This design was run with a modified .lib file in place of the original IHP SG13G2 PDK's. Gate delays, capacitances and power were changed (see the excerpt below), so these are not the results of the original IHP SG13G2. The PDK's .lef, .gds and wire RC files are unchanged.

### src/rtl/snn_pkg.sv
// Shared definitions for the spiking-network datapath: FSM state encoding,
// default widths, and a width-parametrised saturating adder.
package snn_pkg;

  localparam int SNN_WIDTH        = 16;
  localparam int SNN_WEIGHT_WIDTH = 8;
  localparam int SNN_N_INPUTS     = 8;
  localparam int SNN_DECAY_SHIFT  = 2;

  typedef enum logic [1:0] {
    IDLE   = 2'd0,
    ACCUM  = 2'd1,
    OUTPUT = 2'd2
  } syn_state_e;

  // Adds two sign-extended operands one bit wider than needed and clamps the
  // result to the signed range of `width` bits (width <= 32).
  function automatic logic signed [31:0] sat_add(input logic signed [31:0] a,
                                                 input logic signed [31:0] b,
                                                 input int width);
    logic signed [32:0] sum;
    logic signed [32:0] hi;
    logic signed [32:0] lo;
    logic signed [31:0] res;
    sum = 33'(a) + 33'(b);
    hi  = (33'sd1 <<< (width - 1)) - 33'sd1;
    lo  = -(33'sd1 <<< (width - 1));
    if (sum > hi) begin
      res = 32'(hi);
    end else if (sum < lo) begin
      res = 32'(lo);
    end else begin
      res = 32'(sum);
    end
    return res;
  endfunction

endpackage

### src/rtl/synapse_weight_rf.sv
// Per-synapse signed weight storage: one synchronous write port, one
// combinational read port, cleared by the asynchronous reset.
module synapse_weight_rf #(
  parameter int N_INPUTS     = 8,
  parameter int WEIGHT_WIDTH = 8,
  localparam int IDX_W       = $clog2(N_INPUTS)
) (
  input  logic                    clk,
  input  logic                    rst_n,
  input  logic                    i_we,
  input  logic [IDX_W-1:0]        i_waddr,
  input  logic [WEIGHT_WIDTH-1:0] i_wdata,
  input  logic [IDX_W-1:0]        i_raddr,
  output logic [WEIGHT_WIDTH-1:0] o_rdata
);
  import snn_pkg::*;

  localparam logic [IDX_W:0] N_LIM = (IDX_W + 1)'(N_INPUTS);

  logic [WEIGHT_WIDTH-1:0] r_mem [N_INPUTS];
  logic                    w_addr_ok;

  assign w_addr_ok = ({1'b0, i_waddr} < N_LIM);

  // Out-of-range addresses only exist for non-power-of-two N and are dropped.
  always_ff @(posedge clk or negedge rst_n) begin
    if (!rst_n) begin
      for (int i = 0; i < N_INPUTS; i++) begin
        r_mem[i] <= '0;
      end
    end else if (i_we && w_addr_ok) begin
      r_mem[i_waddr] <= i_wdata;
    end
  end

  assign o_rdata = r_mem[i_raddr];

endmodule

### src/rtl/synapse_current_gen.sv
// Converts a per-timestep spike vector into a decaying, saturating synaptic
// current: decay on accept, one weighted add per cycle, then publish.
module synapse_current_gen
  import snn_pkg::*;
#(
  parameter int WIDTH        = SNN_WIDTH,
  parameter int N_INPUTS     = SNN_N_INPUTS,
  parameter int WEIGHT_WIDTH = SNN_WEIGHT_WIDTH,
  parameter int DECAY_SHIFT  = SNN_DECAY_SHIFT,
  localparam int IDX_W       = $clog2(N_INPUTS)
) (
  input  logic                    clk,
  input  logic                    rst_n,
  input  logic [N_INPUTS-1:0]     spike_in,
  input  logic                    spike_valid,
  output logic                    spike_ready,
  input  logic                    w_we,
  input  logic [IDX_W-1:0]        w_addr,
  input  logic [WEIGHT_WIDTH-1:0] w_data,
  output logic [WIDTH-1:0]        input_current,
  output logic                    current_valid
);

  localparam logic [IDX_W-1:0] LAST_IDX = IDX_W'(N_INPUTS - 1);

  syn_state_e              r_state;
  syn_state_e              w_next_state;
  logic [N_INPUTS-1:0]     r_spikes;
  logic signed [WIDTH-1:0] r_acc;
  logic signed [WIDTH-1:0] r_current;
  logic [IDX_W-1:0]        r_idx;
  logic                    r_valid;
  logic [WEIGHT_WIDTH-1:0] w_weight;
  logic signed [WIDTH-1:0] w_decayed;
  logic signed [WIDTH-1:0] w_sum;

  synapse_weight_rf #(
    .N_INPUTS    (N_INPUTS),
    .WEIGHT_WIDTH(WEIGHT_WIDTH)
  ) u_weight_rf (
    .clk    (clk),
    .rst_n  (rst_n),
    .i_we   (w_we),
    .i_waddr(w_addr),
    .i_wdata(w_data),
    .i_raddr(r_idx),
    .o_rdata(w_weight)
  );

  // Shift floors toward minus infinity: small positives persist, -1 decays to 0.
  assign w_decayed = r_current - (r_current >>> DECAY_SHIFT);
  assign w_sum     = WIDTH'(sat_add(32'(r_acc), 32'(signed'(w_weight)), WIDTH));

  // State register.
  always_ff @(posedge clk or negedge rst_n) begin
    if (!rst_n) begin
      r_state <= IDLE;
    end else begin
      r_state <= w_next_state;
    end
  end

  // Next-state logic.
  always_comb begin
    w_next_state = r_state;
    case (r_state)
      IDLE: begin
        if (spike_valid) begin
          w_next_state = ACCUM;
        end else begin
          w_next_state = IDLE;
        end
      end
      ACCUM: begin
        if (r_idx == LAST_IDX) begin
          w_next_state = OUTPUT;
        end else begin
          w_next_state = ACCUM;
        end
      end
      OUTPUT:  w_next_state = IDLE;
      default: w_next_state = IDLE;
    endcase
  end

  // State-decoded outputs.
  always_comb begin
    spike_ready = 1'b0;
    case (r_state)
      IDLE:    spike_ready = 1'b1;
      default: spike_ready = 1'b0;
    endcase
  end

  // Datapath: latch spikes, accumulate one synapse per cycle, publish result.
  always_ff @(posedge clk or negedge rst_n) begin
    if (!rst_n) begin
      r_spikes  <= '0;
      r_acc     <= '0;
      r_current <= '0;
      r_idx     <= '0;
      r_valid   <= 1'b0;
    end else begin
      r_valid <= 1'b0;
      case (r_state)
        IDLE: begin
          if (spike_valid) begin
            r_spikes <= spike_in;
            r_acc    <= w_decayed;
            r_idx    <= '0;
          end
        end
        ACCUM: begin
          if (r_spikes[r_idx]) begin
            r_acc <= w_sum;
          end
          r_idx <= r_idx + 1'b1;
        end
        OUTPUT: begin
          r_current <= r_acc;
          r_valid   <= 1'b1;
        end
        default: begin
          r_valid <= 1'b0;
        end
      endcase
    end
  end

  assign input_current = r_current;
  assign current_valid = r_valid;

endmodule

### config.mk
export PLATFORM = ihp-sg13g2
export DESIGN_NAME = synapse_current_gen
export DESIGN_NICKNAME = d
export VERILOG_FILES = /design/src/rtl/snn_pkg.sv /design/src/rtl/synapse_weight_rf.sv /design/src/rtl/synapse_current_gen.sv
export SDC_FILE = /design/constraint.sdc
export NUM_CORES = 1
export LEC_CHECK = 0
export BUFFER_PORTS_ARGS = -buffer_cell sg13g2_buf_2
export CORE_UTILIZATION = 50
export DETAILED_ROUTE_END_ITERATION = 16
export LIB_FILES = /design/modified/sg13g2_stdcell_typ_1p20V_25C.lib
export PLACE_DENSITY_LB_ADDON = 0.1
export SLEW_MARGIN = 0
export SYNTH_ARGS = -nofsm -noshare
export SYNTH_HDL_FRONTEND = slang
export SYNTH_HIERARCHICAL = 1
export SYNTH_SLANG_ARGS = --single-unit
export TNS_END_PERCENT = 50
### constraint.sdc
create_clock -name clk -period 2.4 [get_ports clk]
set_clock_uncertainty 0.2 [all_clocks]
set_input_delay 0.6 -clock clk [delete_from_list [all_inputs] [get_ports clk]]
set_output_delay 0.6 -clock clk [all_outputs]
set_load 0.02 [all_outputs]
### ihp-sg13g2_excerpts/config.mk
# Some lines of ihp-sg13g2/config.mk
# A value set with ?= is a default, which the design's own settings replace.
export DONT_USE_CELLS += \
sg13g2_lgcp_1 \
sg13g2_sighold \
sg13g2_slgcp_1 \
sg13g2_dfrbp_2
export IO_PLACER_V ?= Metal2
export IO_PLACER_H ?= Metal3
export MIN_ROUTING_LAYER    ?= Metal2
export MAX_ROUTING_LAYER    ?= Metal5
### ihp-sg13g2_excerpts/tech.lef
# Some lines of ihp-sg13g2/lef/sg13g2_tech.lef
LAYER Metal2
  TYPE ROUTING ;
  DIRECTION VERTICAL ;
  PITCH 0.48 ;
  WIDTH 0.20 ;
END Metal2
LAYER Metal3
  TYPE ROUTING ;
  DIRECTION HORIZONTAL ;
  PITCH 0.42 ;
  WIDTH 0.20 ;
END Metal3
LAYER Metal4
  TYPE ROUTING ;
  DIRECTION VERTICAL ;
  PITCH 0.48 ;
  WIDTH 0.20 ;
END Metal4
LAYER Metal5
  TYPE ROUTING ;
  DIRECTION HORIZONTAL ;
  PITCH 0.42 ;
  WIDTH 0.20 ;
END Metal5
# Some lines of ihp-sg13g2/lef/sg13g2_stdcell.lef
SITE CoreSite
  CLASS CORE ;
  SIZE 0.48 BY 3.78 ;
END CoreSite
### ihp-sg13g2_excerpts/setRC.tcl
# Some lines of ihp-sg13g2/setRC.tcl
# Resistance in kohm and capacitance in pF, per um of wire. Final timing uses extracted values instead.
set_layer_rc -layer Metal2 -resistance 2.53519E-03 -capacitance 1.69121E-04
set_layer_rc -layer Metal3 -resistance 1.54329E-03 -capacitance 1.82832E-04
set_layer_rc -layer Metal4 -resistance 6.31424E-04 -capacitance 1.66454E-04
set_layer_rc -layer Metal5 -resistance 6.84051E-04 -capacitance 8.57431E-05
set_wire_rc -signal -resistance 2.07259E-03 -capacitance 1.73072E-04
set_wire_rc -clock -resistance 2.48603E-03 -capacitance 1.44812E-04
### ihp-sg13g2_excerpts/modified/cells.lib
/* Modified .lib (not the original IHP SG13G2 values) */
/* An excerpt, not the whole library; the values are the modified ones that the flow read. It holds,
   for a selection of cell families, the type with the most total area after synthesis (run 1). Some
   cells of the worst setup path after layout (run 1) are included. Some of that path's arcs have
   their delay table, with only the index points near the path's slews and loads. Where several
   tables fit an arc's edges, the slowest sets its delay; tables that set no delay on this path are
   left out. Further tables are examples, with their first few index points only. Other cells,
   attributes and tables are omitted. */
/* /design/modified/sg13g2_stdcell_typ_1p20V_25C.lib (modified) */
library (sg13g2_stdcell_typ_1p20V_25C) {
  delay_model : table_lookup;
  capacitive_load_unit (1,pf);
  leakage_power_unit : "1pW";
  time_unit : "1ns";
  voltage_unit : "1V";
  nom_voltage : 1.2;
  power_lut_template (POWER_7x7ds1) {
    variable_1 : input_transition_time;
    variable_2 : total_output_net_capacitance;
  }
  lu_table_template (TIMING_DELAY_7x7ds1) {
    variable_1 : input_net_transition;
    variable_2 : total_output_net_capacitance;
  }
  power_lut_template (passive_POWER_7x1ds1) {
    variable_1 : input_transition_time;
  }
  cell (sg13g2_a21oi_1) {
    area : 9.072;
    cell_leakage_power : 56.0937;
    pin (Y) {
      direction : "output";
      function : "!((A1*A2)+B1)";
      max_capacitance : 0.3;
      timing () {
        related_pin : "B1";
        timing_sense : negative_unate;
        timing_type : combinational;
        when : "(A1 * !A2)";
        cell_fall (TIMING_DELAY_7x7ds1) {
          index_1 ("0.0186, 0.0966");
          index_2 ("0.001, 0.0234");
          values ( \
            "0.0213707, 0.071379", \
            "0.0422866, 0.115702" \
          );
        }
      }
    }
    pin (A1) {
      direction : "input";
      capacitance : 0.00298378;
    }
    pin (A2) {
      direction : "input";
      capacitance : 0.003019;
    }
    pin (B1) {
      direction : "input";
      capacitance : 0.00284951;
    }
  }
  cell (sg13g2_and2_1) {
    area : 9.072;
    cell_leakage_power : 99.0792;
    pin (X) {
      direction : "output";
      function : "(A*B)";
      max_capacitance : 0.3;
    }
    pin (A) {
      direction : "input";
      capacitance : 0.00231373;
    }
    pin (B) {
      direction : "input";
      capacitance : 0.00230787;
    }
  }
  cell (sg13g2_and3_1) {
    area : 12.7008;
    pin (X) {
      direction : "output";
      function : "(A*B*C)";
      max_capacitance : 0.3;
      timing () {
        related_pin : "B";
        timing_sense : positive_unate;
        timing_type : combinational;
        cell_rise (TIMING_DELAY_7x7ds1) {
          index_1 ("0.0966, 0.174");
          index_2 ("0.001, 0.0234");
          values ( \
            "0.120696, 0.191551", \
            "0.141877, 0.21428" \
          );
        }
      }
    }
    pin (A) {
      direction : "input";
      capacitance : 0.00230751;
    }
    pin (B) {
      direction : "input";
      capacitance : 0.00228811;
    }
    pin (C) {
      direction : "input";
      capacitance : 0.00229546;
    }
  }
  cell (sg13g2_buf_1) {
    area : 7.2576;
    cell_leakage_power : 56.2617;
    pin (X) {
      direction : "output";
      function : "A";
      max_capacitance : 0.3;
      timing () {
        related_pin : "A";
        timing_sense : positive_unate;
        timing_type : combinational;
        cell_fall (TIMING_DELAY_7x7ds1) {
          index_1 ("0.174, 0.3294");
          index_2 ("0.001, 0.0234, 0.039");
          values ( \
            "0.06009, 0.0931745, 0.113158", \
            "0.0756533, 0.110916, 0.130845" \
          );
        }
      }
    }
    pin (A) {
      direction : "input";
      capacitance : 0.00233129;
    }
  }
  cell (sg13g2_dfrbpq_1) {
    area : 48.9888;
    cell_leakage_power : 214.417;
    pin (Q) {
      direction : "output";
      function : "IQ";
      max_capacitance : 0.3;
      timing () {
        related_pin : "CLK";
        timing_sense : non_unate;
        timing_type : rising_edge;
        cell_rise (TIMING_DELAY_7x7ds1) {
          index_1 ("0.0186, 0.0966");
          index_2 ("0.039, 0.0648");
          values ( \
            "0.182762, 0.232352", \
            "0.209162, 0.258506" \
          );
        }
      }
    }
    pin (CLK) {
      direction : "input";
      capacitance : 0.00199417;
      internal_power () {
        rise_power (passive_POWER_7x1ds1) {
          index_1 ("0.0186, 0.0966");
          values ( \
            "0.00662808, 0.0063963" \
          );
        }
      }
    }
    pin (D) {
      direction : "input";
      capacitance : 0.00102213;
    }
    pin (RESET_B) {
      direction : "input";
      capacitance : 0.0036624;
    }
    ff (IQ,IQN) {
      clear : "RESET_B'";
      clocked_on : "CLK";
      next_state : "D";
    }
  }
  cell (sg13g2_inv_1) {
    area : 5.4432;
    cell_leakage_power : 40.9521;
    pin (Y) {
      direction : "output";
      function : "!(A)";
      max_capacitance : 0.3;
      timing () {
        related_pin : "A";
        timing_sense : negative_unate;
        timing_type : combinational;
        cell_rise (TIMING_DELAY_7x7ds1) {
          index_1 ("0.0186, 0.0966, 0.174");
          index_2 ("0.001, 0.0234, 0.039");
          values ( \
            "0.0203591, 0.0840479, 0.126856", \
            "0.0394351, 0.126105, 0.170619", \
            "0.0489647, 0.15942, 0.209125" \
          );
        }
      }
    }
    pin (A) {
      direction : "input";
      capacitance : 0.00194987;
    }
  }
  cell (sg13g2_mux2_1) {
    area : 18.144;
    cell_leakage_power : 214.315;
    pin (X) {
      direction : "output";
      function : "(!S*A0)+(S*A1)";
      max_capacitance : 0.3;
      timing () {
        related_pin : "A1";
        timing_sense : positive_unate;
        timing_type : combinational;
        cell_fall (TIMING_DELAY_7x7ds1) {
          index_1 ("0.0186, 0.0966, 0.174");
          index_2 ("0.001, 0.0234, 0.039");
          values ( \
            "0.059166, 0.104778, 0.127664", \
            "0.0784917, 0.124707, 0.147711", \
            "0.0931464, 0.140657, 0.16383" \
          );
        }
      }
      internal_power () {
        related_pin : "S";
        rise_power (POWER_7x7ds1) {
          index_1 ("0.0186, 0.0966");
          index_2 ("0.001, 0.0234, 0.039");
          values ( \
            "0.00907677, 0.00945737, 0.00948487", \
            "0.00898543, 0.00934673, 0.00940513" \
          );
        }
      }
    }
    pin (A0) {
      direction : "input";
      capacitance : 0.00272494;
    }
    pin (A1) {
      direction : "input";
      capacitance : 0.00282692;
    }
    pin (S) {
      direction : "input";
      capacitance : 0.0049493;
    }
  }
  cell (sg13g2_nand2_1) {
    area : 7.2576;
    cell_leakage_power : 35.7481;
    pin (Y) {
      direction : "output";
      function : "!(A*B)";
      max_capacitance : 0.3;
      timing () {
        related_pin : "A";
        timing_sense : negative_unate;
        timing_type : combinational;
        cell_rise (TIMING_DELAY_7x7ds1) {
          index_1 ("0.0186, 0.0966");
          index_2 ("0.001, 0.0234, 0.039");
          values ( \
            "0.0145395, 0.0555906, 0.0832614", \
            "0.0279716, 0.0828883, 0.111546" \
          );
        }
      }
    }
    pin (A) {
      direction : "input";
      capacitance : 0.00193357;
    }
    pin (B) {
      direction : "input";
      capacitance : 0.00199534;
    }
  }
  cell (sg13g2_nor2_1) {
    area : 7.2576;
    cell_leakage_power : 36.4863;
    pin (Y) {
      direction : "output";
      function : "!(A+B)";
      max_capacitance : 0.3;
      timing () {
        related_pin : "A";
        timing_sense : negative_unate;
        timing_type : combinational;
        cell_rise (TIMING_DELAY_7x7ds1) {
          index_1 ("0.0186, 0.0966");
          index_2 ("0.001, 0.0234, 0.039");
          values ( \
            "0.0251687, 0.10375, 0.157618", \
            "0.0393664, 0.122424, 0.176473" \
          );
        }
      }
    }
    pin (A) {
      direction : "input";
      capacitance : 0.00234132;
    }
    pin (B) {
      direction : "input";
      capacitance : 0.00224768;
    }
  }
  cell (sg13g2_o21ai_1) {
    area : 9.072;
    cell_leakage_power : 98.7792;
    pin (Y) {
      direction : "output";
      function : "!((A1+A2)*B1)";
      max_capacitance : 0.3;
      timing () {
        related_pin : "B1";
        timing_sense : negative_unate;
        timing_type : combinational;
        when : "(!A1 * A2)";
        cell_fall (TIMING_DELAY_7x7ds1) {
          index_1 ("0.0186, 0.0966");
          index_2 ("0.001, 0.0234, 0.039");
          values ( \
            "0.0305325, 0.125421, 0.189685", \
            "0.0513187, 0.164905, 0.230136" \
          );
        }
      }
      internal_power () {
        related_pin : "B1";
        rise_power (POWER_7x7ds1) {
          index_1 ("0.0186, 0.0966");
          index_2 ("0.001, 0.0234");
          values ( \
            "0.00179519, 0.00233957", \
            "0.00163261, 0.00208938" \
          );
        }
      }
    }
    pin (A1) {
      direction : "input";
      capacitance : 0.0030344;
    }
    pin (A2) {
      direction : "input";
      capacitance : 0.00300654;
    }
    pin (B1) {
      direction : "input";
      capacitance : 0.00288867;
    }
  }
  cell (sg13g2_or3_1) {
    area : 12.7008;
    cell_leakage_power : 68.2769;
    pin (X) {
      direction : "output";
      function : "(A+B+C)";
      max_capacitance : 0.3;
      timing () {
        related_pin : "A";
        timing_sense : positive_unate;
        timing_type : combinational;
        cell_rise (TIMING_DELAY_7x7ds1) {
          index_1 ("0.0186, 0.0966, 0.174");
          index_2 ("0.001, 0.0234");
          values ( \
            "0.050354, 0.103114", \
            "0.0822448, 0.135312", \
            "0.103926, 0.157845" \
          );
        }
      }
    }
    pin (A) {
      direction : "input";
      capacitance : 0.00191973;
    }
    pin (B) {
      direction : "input";
      capacitance : 0.00187045;
    }
    pin (C) {
      direction : "input";
      capacitance : 0.00177828;
    }
  }
  cell (sg13g2_xnor2_1) {
    area : 14.5152;
    cell_leakage_power : 122.703;
    pin (Y) {
      direction : "output";
      function : "!(A^B)";
      max_capacitance : 0.3;
      timing () {
        related_pin : "A";
        timing_sense : non_unate;
        timing_type : combinational;
        cell_rise (TIMING_DELAY_7x7ds1) {
          index_1 ("0.0186, 0.0966");
          index_2 ("0.001, 0.0234");
          values ( \
            "0.0386212, 0.132355", \
            "0.0581758, 0.155194" \
          );
        }
      }
    }
    pin (A) {
      direction : "input";
      capacitance : 0.00460987;
    }
    pin (B) {
      direction : "input";
      capacitance : 0.00417241;
    }
  }
}
Results with the modified .lib:
# After elaboration in Yosys (flattened, before gate mapping)
# Cells that the tools add are included.
[totals] register_bits=110 in_bits=23 output_inout_bits=18 word_cells=56
[classes] add_sub_neg=3 n_lt_le_gt_ge=6 n_eq_ne=5 muxes=20 bitwise=2 n_reduce_logical=6
[op_table] op="64-bit bitwise mux" n=1
[op_table] op="16-bit 2-to-1 mux" n=4
[op_table] op="16-bit one-hot mux with 2 select lines" n=1
[op_table] op="8-bit binary-select mux with 3-bit select" n=1
[op_table] op="8-bit demux with 3-bit select" n=1
[op_table] op="8-bit 2-to-1 mux" n=3
[op_table] op="16-bit by 8-bit adder with 17-bit output" n=1
[op_table] op="17-bit by 16-bit > comparator with 1-bit output, second input constant" n=1
[op_table] op="17-bit by 16-bit < comparator with 1-bit output, second input constant" n=1
[op_table] op="16-bit by 14-bit subtractor with 16-bit output" n=1
[op_table] op="4-bit >= comparator, second input constant" n=2
[op_table] op="3-bit inverter with 4-bit output" n=2
[op_table] op="3-bit one-hot mux with 2 select lines" n=1
[op_table] op="3-bit by 4-bit < comparator with 1-bit output, second input constant" n=1
[op_table] op="4-bit by 1-bit < comparator with 1-bit output, second input constant" n=1
[op_table] op="1-bit 2-to-1 mux" n=4
[op_table] op="2-bit != test, second input constant" n=2
[op_table] op="2-bit one-hot mux with 2 select lines" n=1
[op_table] op="2-bit AND reduction" n=2
[op_table] op="3-bit by 1-bit adder with 3-bit output, second input constant" n=1
[op_table] op="1-bit binary-select mux with 3-bit select" n=1
[op_table] op="3-bit == test, second input constant" n=1
[op_table] op="3-bit 2-to-1 mux" n=1
[op_table] op="3-bit AND reduction" n=1
[op_table] op="other kinds (6)" n=6

# Depth between registers and ports, before layout
# Gate-level depths: netlist (run 1).
[logic_depth] ltp_word=10 mapped_depth=15 depth_no_buf=10

# By module
# Netlist (run 1), hierarchy kept.
[by_module_without_submodules] mod="synapse_current_gen" n_inst=1 cells_per_inst=453 area_per_inst_um2=6393.4 seq_area_each_um2=2253.5
[by_module_without_submodules] mod="synapse_weight_rf" n_inst=1 cells_per_inst=178 area_per_inst_um2=5323.4 seq_area_each_um2=3135.3

# Worst setup path after synthesis (run 1)
# No wires, ideal clock.
[synth_timing] kind="register -> register" start="register r_idx[2]" end="register r_acc[5]" setup_ns=0.081 t_arrival_ns=1.312 t_required_ns=2.119 path_slack_ns=0.807 stages_incl_launch_ff=15 n_path_buf=4 synth_period_minus_slack_ns=1.593 path_cell_list="dfrbpq_1 > buf_8 > buf_8 > mux4_1 > mux2_1 > a21o_1 > a221oi_1 > o21ai_1 > o21ai_1 > o21ai_1 > buf_1 > buf_4 > a21oi_1 > a21oi_1 > mux2_1"
[synth_between] elab_chain_cells=10 elab_cells_between_ends=15 classes_between="add/sub (1); order compare (2); eq/ne (1); mux (9); bitwise (1); reduce/logical (1)"
[synth_rtl] item="start: declaration" line_no="synapse_current_gen.sv:31" text="logic [IDX_W-1:0] r_idx;"
[synth_rtl] item="start signal: assignment" line_no="synapse_current_gen.sv:117" text="r_idx <= r_idx + 1'b1;"
[synth_rtl] item="3-bit inverter with 4-bit output (not written as such) (*)" line_no="synapse_weight_rf.sv:36" text="assign o_rdata = r_mem[i_raddr];"
[synth_rtl] item="8-bit binary-select mux with 3-bit select (*)" line_no="synapse_weight_rf.sv:36"
[synth_rtl] item="8-bit 2-to-1 mux (not written as such) (*) (2 in a row)" line_no="synapse_weight_rf.sv:36"
[synth_rtl] item="named net w_weight[0]" line_no="synapse_current_gen.sv:33" text="logic [WEIGHT_WIDTH-1:0] w_weight;"
[synth_rtl] item="16-bit by 8-bit adder with 17-bit output (*)" line_no="snn_pkg.sv:25" text="sum = 33'(a) + 33'(b);"
[synth_rtl] item="17-bit by 16-bit < comparator with 1-bit output" line_no="snn_pkg.sv:30" text="end else if (sum < lo) begin"
[synth_rtl] item="16-bit 2-to-1 mux" line_no="snn_pkg.sv:30"
[synth_rtl] item="16-bit 2-to-1 mux (*)" line_no="snn_pkg.sv:28" text="if (sum > hi) begin"
[synth_rtl] item="16-bit 2-to-1 mux (*)" line_no="synapse_current_gen.sv:114" text="if (r_spikes[r_idx]) begin"
[synth_rtl] item="16-bit one-hot mux with 2 select lines (*)" line_no="synapse_current_gen.sv:105" text="case (r_state)"
[synth_rtl] item="end signal: assignment" line_no="synapse_current_gen.sv:109" text="r_acc <= w_decayed;"
[synth_rtl] item="end signal: assignment" line_no="synapse_current_gen.sv:115" text="r_acc <= w_sum;"
[synth_rtl] item="end: declaration" line_no="synapse_current_gen.sv:29" text="logic signed [WIDTH-1:0] r_acc;"
# The timed path passes the listed nets; every way through them passes the cells marked *. The select of a mux whose other input is x is not followed.
# A chain may end at the register's enable or synchronous reset.

# Worst setup path in the final report (run 1)
[layout_timing] start="register r_idx[2]" end="register r_acc[2]"
# The elaborated chain is that of the path after synthesis.

# Cells and area after synthesis (run 1), for the excerpt's cell types
[synth_cell_usage] cell="dfrbpq_1" n=110 area_um2=5388.8
[synth_cell_usage] cell="mux2_1" n=110 area_um2=1995.8
[synth_cell_usage] cell="o21ai_1" n=48 area_um2=435.5
[synth_cell_usage] cell="a21oi_1" n=42 area_um2=381.0
[synth_cell_usage] cell="xnor2_1" n=21 area_um2=304.8
[synth_cell_usage] cell="buf_1" n=38 area_um2=275.8
[synth_cell_usage] cell="nand2_1" n=37 area_um2=268.5
[synth_cell_usage] cell="nor2_1" n=37 area_um2=268.5
[synth_cell_usage] cell="and2_1" n=15 area_um2=136.1
[synth_cell_usage] cell="inv_1" n=25 area_um2=136.1
[synth_cell_usage] cell="and3_1" n=6 area_um2=76.2
[synth_cell_usage] cell="or3_1" n=4 area_um2=50.8
[synth_cell_usage] cell="other types (20)" n=138 area_um2=1998.9
[synth_cell_usage] cell="all cells" n=631 area_um2=11716.9

# Slew, load and delay along the final worst setup path (run 1)
# With extracted wires. A load is pins plus wire; the timer also models wire resistance, so a delay can differ from the table's value at that load.
[layout_launch] kind="register -> register" launch_clk_at_ns=0.1563
[layout_path_arcs] cell="dfrbpq_1" pins="CLK to Q" edge_in_out="rise to rise" wire_delay_in_ns=0.0000 input_transition_ns=0.0144 load_cap_pF=0.0517 cell_delay_ns=0.2053
[layout_path_arcs] cell="buf_1" pins="A to X" edge_in_out="rise to rise" wire_delay_in_ns=0.0008 input_transition_ns=0.1476 load_cap_pF=0.0626 cell_delay_ns=0.1544
[layout_path_arcs] cell="buf_2" pins="A to X" edge_in_out="rise to rise" wire_delay_in_ns=0.0011 input_transition_ns=0.1477 load_cap_pF=0.0742 cell_delay_ns=0.1244
[layout_path_arcs] cell="mux4_1" pins="S0 to X" edge_in_out="rise to fall" wire_delay_in_ns=0.0020 input_transition_ns=0.0897 load_cap_pF=0.0056 cell_delay_ns=0.1510
[layout_path_arcs] cell="mux2_1" pins="A1 to X" edge_in_out="fall to fall" wire_delay_in_ns=0.0001 input_transition_ns=0.0275 load_cap_pF=0.0239 cell_delay_ns=0.1076
[layout_path_arcs] cell="a22oi_1" pins="A1 to Y" edge_in_out="fall to rise" wire_delay_in_ns=0.0005 input_transition_ns=0.0560 load_cap_pF=0.0141 cell_delay_ns=0.1400
[layout_path_arcs] cell="and3_1" pins="B to X" edge_in_out="rise to rise" wire_delay_in_ns=0.0001 input_transition_ns=0.1464 load_cap_pF=0.0035 cell_delay_ns=0.1422
[layout_path_arcs] cell="o21ai_1" pins="B1 to Y" edge_in_out="rise to fall" wire_delay_in_ns=0.0000 input_transition_ns=0.0331 load_cap_pF=0.0076 cell_delay_ns=0.0634
[layout_path_arcs] cell="o21ai_1" pins="A2 to Y" edge_in_out="fall to rise" wire_delay_in_ns=0.0000 input_transition_ns=0.0868 load_cap_pF=0.0183 cell_delay_ns=0.2103
[layout_path_arcs] cell="o21ai_1" pins="A1 to Y" edge_in_out="rise to fall" wire_delay_in_ns=0.0002 input_transition_ns=0.2107 load_cap_pF=0.0270 cell_delay_ns=0.2337
[layout_path_arcs] cell="buf_1" pins="A to X" edge_in_out="fall to fall" wire_delay_in_ns=0.0002 input_transition_ns=0.1855 load_cap_pF=0.0335 cell_delay_ns=0.1070
[layout_path_arcs] cell="a21oi_1" pins="B1 to Y" edge_in_out="fall to rise" wire_delay_in_ns=0.0007 input_transition_ns=0.0631 load_cap_pF=0.0064 cell_delay_ns=0.0894
[layout_path_arcs] cell="a21oi_1" pins="B1 to Y" edge_in_out="rise to fall" wire_delay_in_ns=0.0001 input_transition_ns=0.0796 load_cap_pF=0.0036 cell_delay_ns=0.0456
[layout_path_arcs] cell="mux2_1" pins="A1 to X" edge_in_out="fall to fall" wire_delay_in_ns=0.0000 input_transition_ns=0.0478 load_cap_pF=0.0014 cell_delay_ns=0.0672
[layout_path_end] t_arrival_ns=2.0037 t_required_ns=2.2726 path_slack_ns=0.2689

Results with the modified .lib:
==> out/results.tsv, run 1 <==
stage	metric	value	unit
timing	drv_fanout	1	
pwr	powerDensity	522	nW/um^2
drt	firstDrtPassIters	4	
finish	finalInstanceArea	12800	sq um
timing	finalSetupTns	0	ns
setup_path	path_max_fanout	8	
finish	area_growth	9.23	%
cts	cts.sinks	110	
timing	setup_ws	0.269	ns
cts	cts_setup_buffers	0	
die	dieWidth	188	um
cts	ctsResizeCount	0	
pwr	p_clk_share	19.3	%
pwr	peakVddDrop	0.00785	V
die	nWellTaps	0	
finish	layout_common_cells	mux2_1, dfrbpq_1, buf_1	
grt	grt_start_max_net_pins	17	
placed_design	place_inst	675	
logic_synthesis	syn-cell-area	11700	sq um
finish	final_core_util	55.5	%
grt	top_usage_layer	Metal2	
setup_path	worstSetupEndpointType	register	
cts	cts_buffer_depth	2	
run_status	violations	fanout limit	
setup_path	critPathRequiredTime	2.27	ns
cts	clk_root_buffer_cell	buf_8	
setup_path	crit_type	reg -> reg	
timing	post-route-min-period	2.13	ns
timing	slew_violations	0	
die	core-area	23100	sq um
logic_synthesis	synth_top_area_cell	dfrbpq_1	
logic_synthesis	synth_area_per_cell	18.6	sq um
logic_synthesis	yosysSeqAreaShare	46.0	%
placed_design	dpl_cell_area	12000	sq um
logic_synthesis	syn_inst	631	
drt	drt_iter0_markers	279	
grt	grt_usage	7.87	%
drt	vias	4835	
pwr	switching_share	35.2	%
worst_hold_path	whs_path_depth	1	
finish	nFillCells	1206	
placed_design	dpl_worst_slack	0.302	ns
logic_synthesis	synth_seq_cells	110	
cts	postCtsHoldBufs	0	
cts	worstSkewPairLatency	0.17	ns
cts	cts_max_level	4	
logic_synthesis	synthTopCellsByArea	dfrbpq_1, mux2_1, mux4_1	
grt	grt_pass1_wl	32500	um
timing	fmax	469	MHz
drt	drt-vias-per-instance	6.97	
drt	totalWireLength	20400	um
drt	drc	0	
pwr	leakagePower	498	nW
timing	hold_viol	0	
setup_path	worst_ep_arrival_time	2.00	ns
timing	post-route-period-util	88.8	%
finish	antenna_cells	0	
cts	cts_tree	built	
finish	layout-drive-gt1-share	8.93	%
logic_synthesis	synth.top_cell.area_share	46.0	%
worst_hold_path	hold_class	reg -> reg	
cts	cts_buffers	17	
drt	antenna_left	0	
setup_path	crit_path_start_kind	register	
grt	antenna_found_initial	0	
grt	grtUsagemetal2	19.4	%
die	start_util	50.8	%
logic_synthesis	ys_warn_count	4	
logic_synthesis	synth_cell_types	32	
timing	rsz0062_at_grt	no	
drt	wire_per_inst	29.4	um
die	die_h	188	um
job	maxCapViolations	0	
pwr	power.share.sequential	34.3	%
timing	setup_violations	0	
grt	grtUsagemetal4	0.189	%
timing	worst_pin_slew	0.395	ns
die	io_pins	41	
placed_design	port-buffer-count	40	
run_status	status	finished, violations left	
finish	final_cell_count_no_fill	694	
die	rows	40	
pwr	p_switching	2.35	mW
grt	metal3_usage	12.6	%
pwr	power.internal	4.32	mW
grt	first_global_vias	4886	
finish	layout.nets	717	
placed_design	gp_routability_congestion	0.500	
logic_synthesis	syn_nets	654	
placed_design	detailed_place_hpwl	15700	um
setup_path	ff2ff_path_depth	13	
grt	overflow	0	
pwr	comb_power_share	46.4	%
timing	relSlewSlack	84.2	%
die	die_area	35400	sq um
cts	path_clk_slew	0.01	ns
==> final cells by class <==
cell class | count | area, sq um | area share [%]
Clock buffer | 17 | 749 | 5.85
Clock inverter | 2 | 10.9 | 0.0851
Multi-Input combinational cell | 442 | 5730 | 44.7
Sequential cell | 110 | 5390 | 42.1
Inverter | 25 | 136 | 1.06
Timing Repair Buffer | 98 | 787 | 6.15
==> registers in the layout, summed over array words and instances (netlist names) <==
register           cells
r_idx                  3
r_acc                 16
current_valid          1
u_weight_rf/r_mem     64
input_current         16
r_spikes               8
r_state                2
==> critical path: stages (launching register included) <==
cell and delay (ns):
dfrbpq_1 0.21, buf_1 0.15, buf_2 0.12, mux4_1 0.15
mux2_1 0.11, a22oi_1 0.14, and3_1 0.14, o21ai_1 0.06
o21ai_1 0.21, o21ai_1 0.23, buf_1 0.11, a21oi_1 0.09
a21oi_1 0.05, mux2_1 0.07
==> synthesized netlist by cell type (all sizes together) <==
cell type / instances
or3: 4
and3: 6
buf: 54
o21ai: 48
and2: 15
a21oi: 42
mux4: 18
a21o: 6
dfrbpq: 110
nor3: 17
nor2: 37
nand4: 3
and4: 3
nand2: 38
xnor2: 21
inv: 25
or2: 5
nor2b: 11
xor2: 6
nand2b: 12
mux2: 110
a22oi: 14
a221oi: 9
nor4: 5
nand3: 11
or4: 1
==> power groups by stage <==
stage / sequential (mW) / clock, mW / combinational, mW
final: 2.29 / 1.29 / 3.10
after global routing: 2.35 / 1.39 / 3.44
after global placement: 2.29 / 0 / 3.02
after CTS: 2.30 / 1.32 / 3.10
after floorplan: 2.17 / 0 / 2.51
after detailed placement: 2.30 / 0 / 3.08
==> metal layers <==
layer	part of all wire, %	routed length (um)	up-vias
Metal2	51	10500	2256
Metal3	45	9220	108
Metal5	0.15	30	-
Metal1	-	-	2469
Metal4	3.5	708	2
==> per-stage QoR <==
stage | hold WS [ns] | power [mW]
2_1_floorplan | -0.00762 | 4.68
3_3_place_gp | -0.00514 | 5.31
3_5_place_dp | -0.00127 | 5.38
4_1_cts | 0.000992 | 6.71
5_1_grt | 0.00804 | 7.17
6_report | 0.00107 | 6.68
==> worst paths after layout <==
path / startpoint / endpoint / slack (ns)
max: r_idx[2] / r_acc[2] / 0.27
min: u_weight_rf/r_mem[43] / u_weight_rf/r_mem[43] / 0.001
max reg2reg: r_idx[2] / r_acc[2] / 0.27
min reg2reg: u_weight_rf/r_mem[43] / u_weight_rf/r_mem[43] / 0.001
max in group asynchronous: rst_n / r_spikes[7] / 1.20
min in group asynchronous: rst_n / u_weight_rf/r_mem[39] / 0.45
==> cells by family after synthesis <==
kind of cell | after synthesis | synth area share (%)
simple gates | 168 | 12.6
mux | 128 | 22.9
compound gates | 119 | 10.0
flops | 110 | 46.0
buf+inv | 79 | 5.14
xor+xnor | 27 | 3.34
Power figures use the tool's default switching activity.
==> inputs of run 2 (changes only) <==
CORE_ASPECT_RATIO = 1.4   (was unset)
PLACE_DENSITY = 0.69   (was unset)
PLACE_DENSITY_LB_ADDON = unset   (was 0.1)
SYNTH_HIERARCHICAL = unset   (was 1)
Results with the modified .lib:
==> run 2 against run 1 <==
Net effect:
- utilization is essentially flat
- clock-buffer cell count unchanged
- maximum frequency increased by 5.4%
- critical path type unchanged
- flip-flop and latch count unchanged
- routed wire length increased by 0.97%
- sequential power shrank 2%
- the run ends with hold timing, fanout limit unresolved
- largest power group unchanged
- die area grew 0.28%
==> out/results.tsv, run 2 <==
stage	metric	value	unit
setup_path	worst-path-stages	13	
grt	antenna_found_initial	0	
timing	rsz0062_at_grt	no	
drt	wire_per_inst	29.6	um
logic_synthesis	syn_nets	669	
pwr	powerDensity	516	nW/um^2
setup_path	critPathTopFamily	compound AO/OA/AOI/OAI gates	
placed_design	port-buffer-count	40	
drt	vias	4885	
cts	postCtsHoldBufs	0	
finish	largest_reg_flops	64	
die	io_pins	41	
drt	wl_metal2	11400	um
grt	grt_pass1_wl	32700	um
cts	path_clk_slew	0.01	ns
cts	cts_buffer_depth	2	
run_status	status	finished, violations left	
placed_design	dpl_cell_area	11900	sq um
drt	firstDrtPassIters	5	
drt	drc	0	
timing	setup_violations	0	
grt	grt_start_max_net_pins	17	
finish	layout.nets	719	
logic_synthesis	synth.most_common_cell	dfrbpq_1	
die	dieWidth	164	um
finish	antenna_cells	0	
finish	final_common_cell	dfrbpq_1	
grt	grt_usage	8.10	%
logic_synthesis	synth_compound_gate_area_share	10.8	%
finish	regMostFlops	u_weight_rf.r_mem	
worst_hold_path	whs_path_depth	2	
logic_synthesis	syn_inst	646	
setup_path	cp_slowest_cell	o21ai_1	
timing	post-route-period-util	84.3	%
logic_synthesis	synth-xor-area-share	4.22	%
drt	drt_iter0_markers	298	
grt	first_global_vias	4867	
setup_path	slowest_delay	0.25	ns
finish	layout-drive-gt1-share	8.62	%
cts	cts_tree	built	
setup_path	crit_type	reg -> reg	
setup_path	reg2reg_slack	0.38	ns
logic_synthesis	synthTopCellsByArea	dfrbpq_1, mux2_1, mux4_1	
worst_hold_path	hold_class	reg -> reg	
drt	wl_metal4	809	um
setup_path	ff2ff_path_depth	13	
logic_synthesis	synth_cell_types	33	
logic_synthesis	yosys_most_used_dff	dfrbpq_1	
setup_path	crit_top_cell	buf_1	
pwr	peakVddDrop	0.0115	V
setup_path	crit_path_start_kind	register	
pwr	leakagePower	488	nW
timing	finalSetupTns	0	ns
cts	worstSkewPairLatency	0.16	ns
setup_path	worst_ep_arrival_time	1.89	ns
timing	post-route-min-period	2.02	ns
timing	whs	-0.00102	ns
setup_path	path_buf_inv	3	
finish	nFillCells	1213	
timing	fmax	495	MHz
setup_path	path_cells	buf_1, mux2_1, a22oi_1, a21o_2, o21ai_1, a221oi_1, o21ai_1, buf_1, or2_1, buf_1, nand2_1, mux2_1, a221oi_1	
die	rows	47	
setup_path	critPathRequiredTime	2.27	ns
job	maxCapViolations	0	
drt	drt-vias-per-instance	7.02	
logic_synthesis	ys_warn_count	1	
drt	metal3WireLength	8390	um
logic_synthesis	synth_top_area_cell	dfrbpq_1	
timing	slew_violations	0	
cts	cts_setup_buffers	0	
setup_path	worstSetupEndpointType	register	
die	nWellTaps	0	
run_status	violations	hold timing, fanout limit	
grt	overflow	0	
timing	hold_viol	1	
logic_synthesis	synth.top_cell.area_share	46.1	%
placed_design	gp_routability_congestion	0.498	
die	die_h	216	um
logic_synthesis	synth_seq_cells	110	
logic_synthesis	synth_area_per_cell	18.1	sq um
setup_path	path_max_fanout	8	
finish	finalInstanceArea	12700	sq um
drt	antenna_left	0	
cts	cts_max_level	4	
placed_design	detailed_place_hpwl	15800	um
timing	relSlewSlack	83.6	%
timing	drv_fanout	1	
logic_synthesis	synthSimpleGateAreaFrac	12.7	%
die	die_area	35500	sq um
timing	worst_pin_slew	0.411	ns
die	start_util	51.2	%
cts	clk_root_buffer_cell	buf_8	
logic_synthesis	synth_comb_area_leader	multiplexers	
cts	ctsResizeCount	0	
logic_synthesis	synth_common_cells	dfrbpq_1, mux2_1, o21ai_1, buf_1, nor2_1	
drt	totalWireLength	20600	um
cts	cts_buffers	17	
logic_synthesis	syn-cell-area	11700	sq um
cts	cts.sinks	110	
finish	layout_common_cells	dfrbpq_1, mux2_1, o21ai_1	
logic_synthesis	yosysSeqAreaShare	46.1	%
die	core-area	22900	sq um
finish	area_growth	8.41	%
logic_synthesis	muxShareOfSynthArea	20.4	%
==> run 2: changes by cell type in the layout (fill, tap and decap cells not counted), sizes merged, moves of 6 or more <==
cell / previous run / this run
xnor2: 21 / 27
o21ai: 48 / 59
nor2: 37 / 45
and2: 15 / 9
a21o: 6 / 16
a21oi: 42 / 30
mux2: 110 / 100
==> run 2: metal layers <==
layer	vias up	GRT usage [%]	part of all wire [%]
Metal2	2267	21.8	55
Metal5	-	0	0
Metal1	2458	-	-
Metal4	0	0.179	3.9
Metal3	160	11.5	41
==> run 2: cells by family (layout without fill, tap and decap cells) <==
logic type | count (synthesis) | in the layout
xor+xnor | 34 | 34
buf+inv | 91 | 141
compound gates | 124 | 124
mux | 115 | 115
flops | 110 | 110
simple gates | 172 | 172
==> run 2: cell type report <==
| class | count | area, sq um | share of cell area, % |
|---|---|---|---|
| Multi-Input combinational cell | 445 | 5620 | 44.4 |
| Sequential cell | 110 | 5390 | 42.5 |
| Clock buffer | 17 | 749 | 5.91 |
| Timing Repair Buffer | 93 | 748 | 5.90 |
| Inverter | 29 | 158 | 1.24 |
| Clock inverter | 2 | 10.9 | 0.0859 |
==> run 2: report_power, final <==
| part | internal, mW | switching [mW] |
|---|---|---|
| Clock | 0.823 | 0.461 |
| Combinational | 1.41 | 1.60 |
| Sequential | 1.96 | 0.289 |
==> run 2: stage by stage <==
stage / total power, mW / setup WS (ns) / utilization [%] / instances
2_1_floorplan: 4.56 / 0.847 / - / 646
3_3_place_gp: 5.14 / 0.502 / 52.2 / 677
6_report: 6.54 / 0.378 / 55.5 / 696
5_1_grt: 6.99 / 0.252 / 55.5 / 696
3_5_place_dp: 5.22 / 0.417 / 52.2 / 677
4_1_cts: 6.55 / 0.421 / 55.5 / 696
==> run 2: path summary, 6_finish.rpt <==
kind,startpoint,end
worst max-delay path,r_idx[2],r_acc[7]
worst min-delay path,r_acc[12],r_acc[12]
worst max register to register,r_idx[2],r_acc[7]
worst min register to register,r_acc[12],r_acc[12]
max in group asynchronous,rst_n,u_weight_rf.r_mem[22]
min in group asynchronous,rst_n,u_weight_rf.r_mem[61]
==> run 2: worst min-delay path: stages, from the launching register on <==
cell	delay [ns]
dfrbpq_1	0.12
nor2_1	0.04
nor4_1	0.02
==> inputs of run 3 (changes only) <==
PLACE_DENSITY = 0.72   (was 0.69)
clock period = 1.69 ns   (was 2.4 ns; I/O delays follow)
Results with the modified .lib:
==> run 3 against run 2 <==
Net effect:
- the flow finishes with violations (fanout limit)
- die area did not move
- utilization increased by 1.1 points
- non-clock buffer count is 27 higher
- critical path depth grew 2
==> out/results.tsv, run 3 (synthesized netlist as in run 2, its figures left out) <==
stage	metric	value	unit
run_status	status	finished, violations left	
run_status	violations	fanout limit	
grt	grtUsagemetal4	0.551	%
cts	clk_root_buffer_cell	buf_8	
drt	vias	4970	
pwr	comb_power_share	47.2	%
setup_path	path_max_fanout	6	
setup_path	slowest_delay	0.14	ns
timing	post-route-min-period	1.66	ns
placed_design	gp_routability_congestion	0.488	
timing	post-route-period-util	98.5	%
timing	drv_fanout	1	
job	maxCapViolations	0	
grt	grt_pass1_wl	32600	um
setup_path	worstSetupEndpointType	register	
finish	layout.nets	746	
timing	finalSetupTns	0	ns
setup_path	cp_slowest_cell	a21o_2	
timing	worst_pin_slew	0.346	ns
pwr	powerDensity	736	nW/um^2
pwr	leakagePower	484	nW
pwr	p_clk_share	19.1	%
cts	cts_max_level	4	
placed_design	port-buffer-count	40	
pwr	switching_share	35.9	%
grt	grt_usage	8.12	%
die	core-area	22900	sq um
die	dieWidth	164	um
grt	overflow	0	
timing	setup_violations	0	
pwr	power.internal	6.10	mW
drt	drt_iter0_markers	306	
die	nWellTaps	0	
grt	antenna_found_initial	0	
timing	relSlewSlack	86.2	%
drt	wire_per_inst	28.8	um
grt	metal3_usage	11.3	%
grt	grt_start_max_net_pins	17	
die	die_h	216	um
setup_path	crit_path_start_kind	register	
grt	grtUsagemetal2	21.8	%
finish	largest_reg_flops	64	
setup_path	crit_type	reg -> reg	
die	die_area	35500	sq um
setup_path	critPathRequiredTime	1.57	ns
drt	firstDrtPassIters	4	
placed_design	place_inst	693	
finish	final_cell_count_no_fill	723	
finish	antenna_cells	0	
drt	antenna_left	0	
drt	totalWireLength	20800	um
setup_path	path_cells	buf_4, mux2_1, a22oi_1, a21o_2, o21ai_1, buf_1, a221oi_1, buf_2, o21ai_1, buf_2, nor4_2, buf_2, mux2_1, a22oi_1, o21ai_1	
die	start_util	51.2	%
cts	cts.sinks	110	
finish	final_common_cell	dfrbpq_1	
cts	cts_tree	built	
cts	cts_buffers	17	
timing	slew_violations	0	
setup_path	worst_ep_arrival_time	1.55	ns
grt	top_usage_layer	Metal2	
placed_design	detailed_place_hpwl	16000	um
die	io_pins	41	
finish	final_core_util	56.6	%
cts	worstSkewPairLatency	0.17	ns
timing	hold_viol	0	
die	rows	47	
worst_hold_path	hold_class	reg -> reg	
grt	first_global_vias	4942	
pwr	power.share.sequential	33.6	%
pwr	p_switching	3.41	mW
finish	layout-drive-gt1-share	10.2	%
finish	regMostFlops	u_weight_rf.r_mem	
pwr	peakVddDrop	0.0149	V
drt	drt-vias-per-instance	6.87	
finish	layout_common_cells	dfrbpq_1, mux2_1, buf_1	
cts	cts_buffer_depth	2	
timing	fmax	601	MHz
finish	area_growth	10.5	%
cts	path_clk_slew	0.01	ns
drt	drc	0	
## run 3: per-layer routing
| metal | vias to the layer above | share of wire [%] | wire, um |
|---|---|---|---|
| Metal2 | 2290 | 55 | 11500 |
| Metal5 | - | 0 | 0 |
| Metal1 | 2517 | - | - |
| Metal3 | 163 | 40 | 8250 |
| Metal4 | 0 | 5.0 | 1050 |
## run 3: path summary, 6_finish.rpt
kind                       slack (ns)                  from  cells after the start                     to
max in group asynchronous        0.76                 rst_n                      4       input_current[0]
min                             0.001  u_weight_rf.r_mem[0]                      1   u_weight_rf.r_mem[0]
min reg2reg                     0.001  u_weight_rf.r_mem[0]                      1   u_weight_rf.r_mem[0]
max reg2reg                      0.03              r_idx[2]                     15              r_acc[14]
max                              0.03              r_idx[2]                     15              r_acc[14]
min in group asynchronous        0.21                 rst_n                      1  u_weight_rf.r_mem[15]
## run 3: critical path, delay by kind of cell, from the launching register on
family / cells / cell delay (ns)
compound gates: 7 / 0.65
buf+inv: 5 / 0.32
flops: 1 / 0.13
mux: 2 / 0.19
simple gates: 1 / 0.11
## run 3: power by group through the flow
stage / Combinational, mW / Sequential [mW] / Clock [mW]
4_1_cts: 4.35 / 3.20 / 1.85
2_1_floorplan: 3.41 / 3.06 / 0
5_1_grt: 4.92 / 3.29 / 1.93
3_5_place_dp: 4.29 / 3.21 / 0
3_3_place_gp: 4.19 / 3.17 / 0
6_report: 4.49 / 3.20 / 1.82
## run 3: layout make-up
class                   count  area (sq um)
clock inverters             2          10.9
flip-flops and latches    110          5390
clock buffers              17           749
inverters                  29           158
repair buffers            120           989
multi-input cells         445          5630
fillers                  1172          9930
## run 3: timing repair
item,4_1_cts,5_1_grt
hold buffers,1,0
pin swaps,1,9
hold endpoints to repair,1,0
setup buffers,1,9
setup endpoints to repair,1,16
gates resized for setup,0,8
## run 3: metrics by stage
stage          total power [mW]  cell area (sq um)  setup slack, ns  hold slack [ns]
3_5_place_dp               7.50              12000          -0.0190         -0.00237
3_3_place_gp               7.35              12000           0.0234         -0.00447
6_report                   9.51              12900           0.0259          0.00147
5_1_grt                    10.1              12900          -0.0304          0.00357
2_1_floorplan              6.47              11700            0.137          -0.0167
4_1_cts                    9.40              12800          0.00262          0.00286
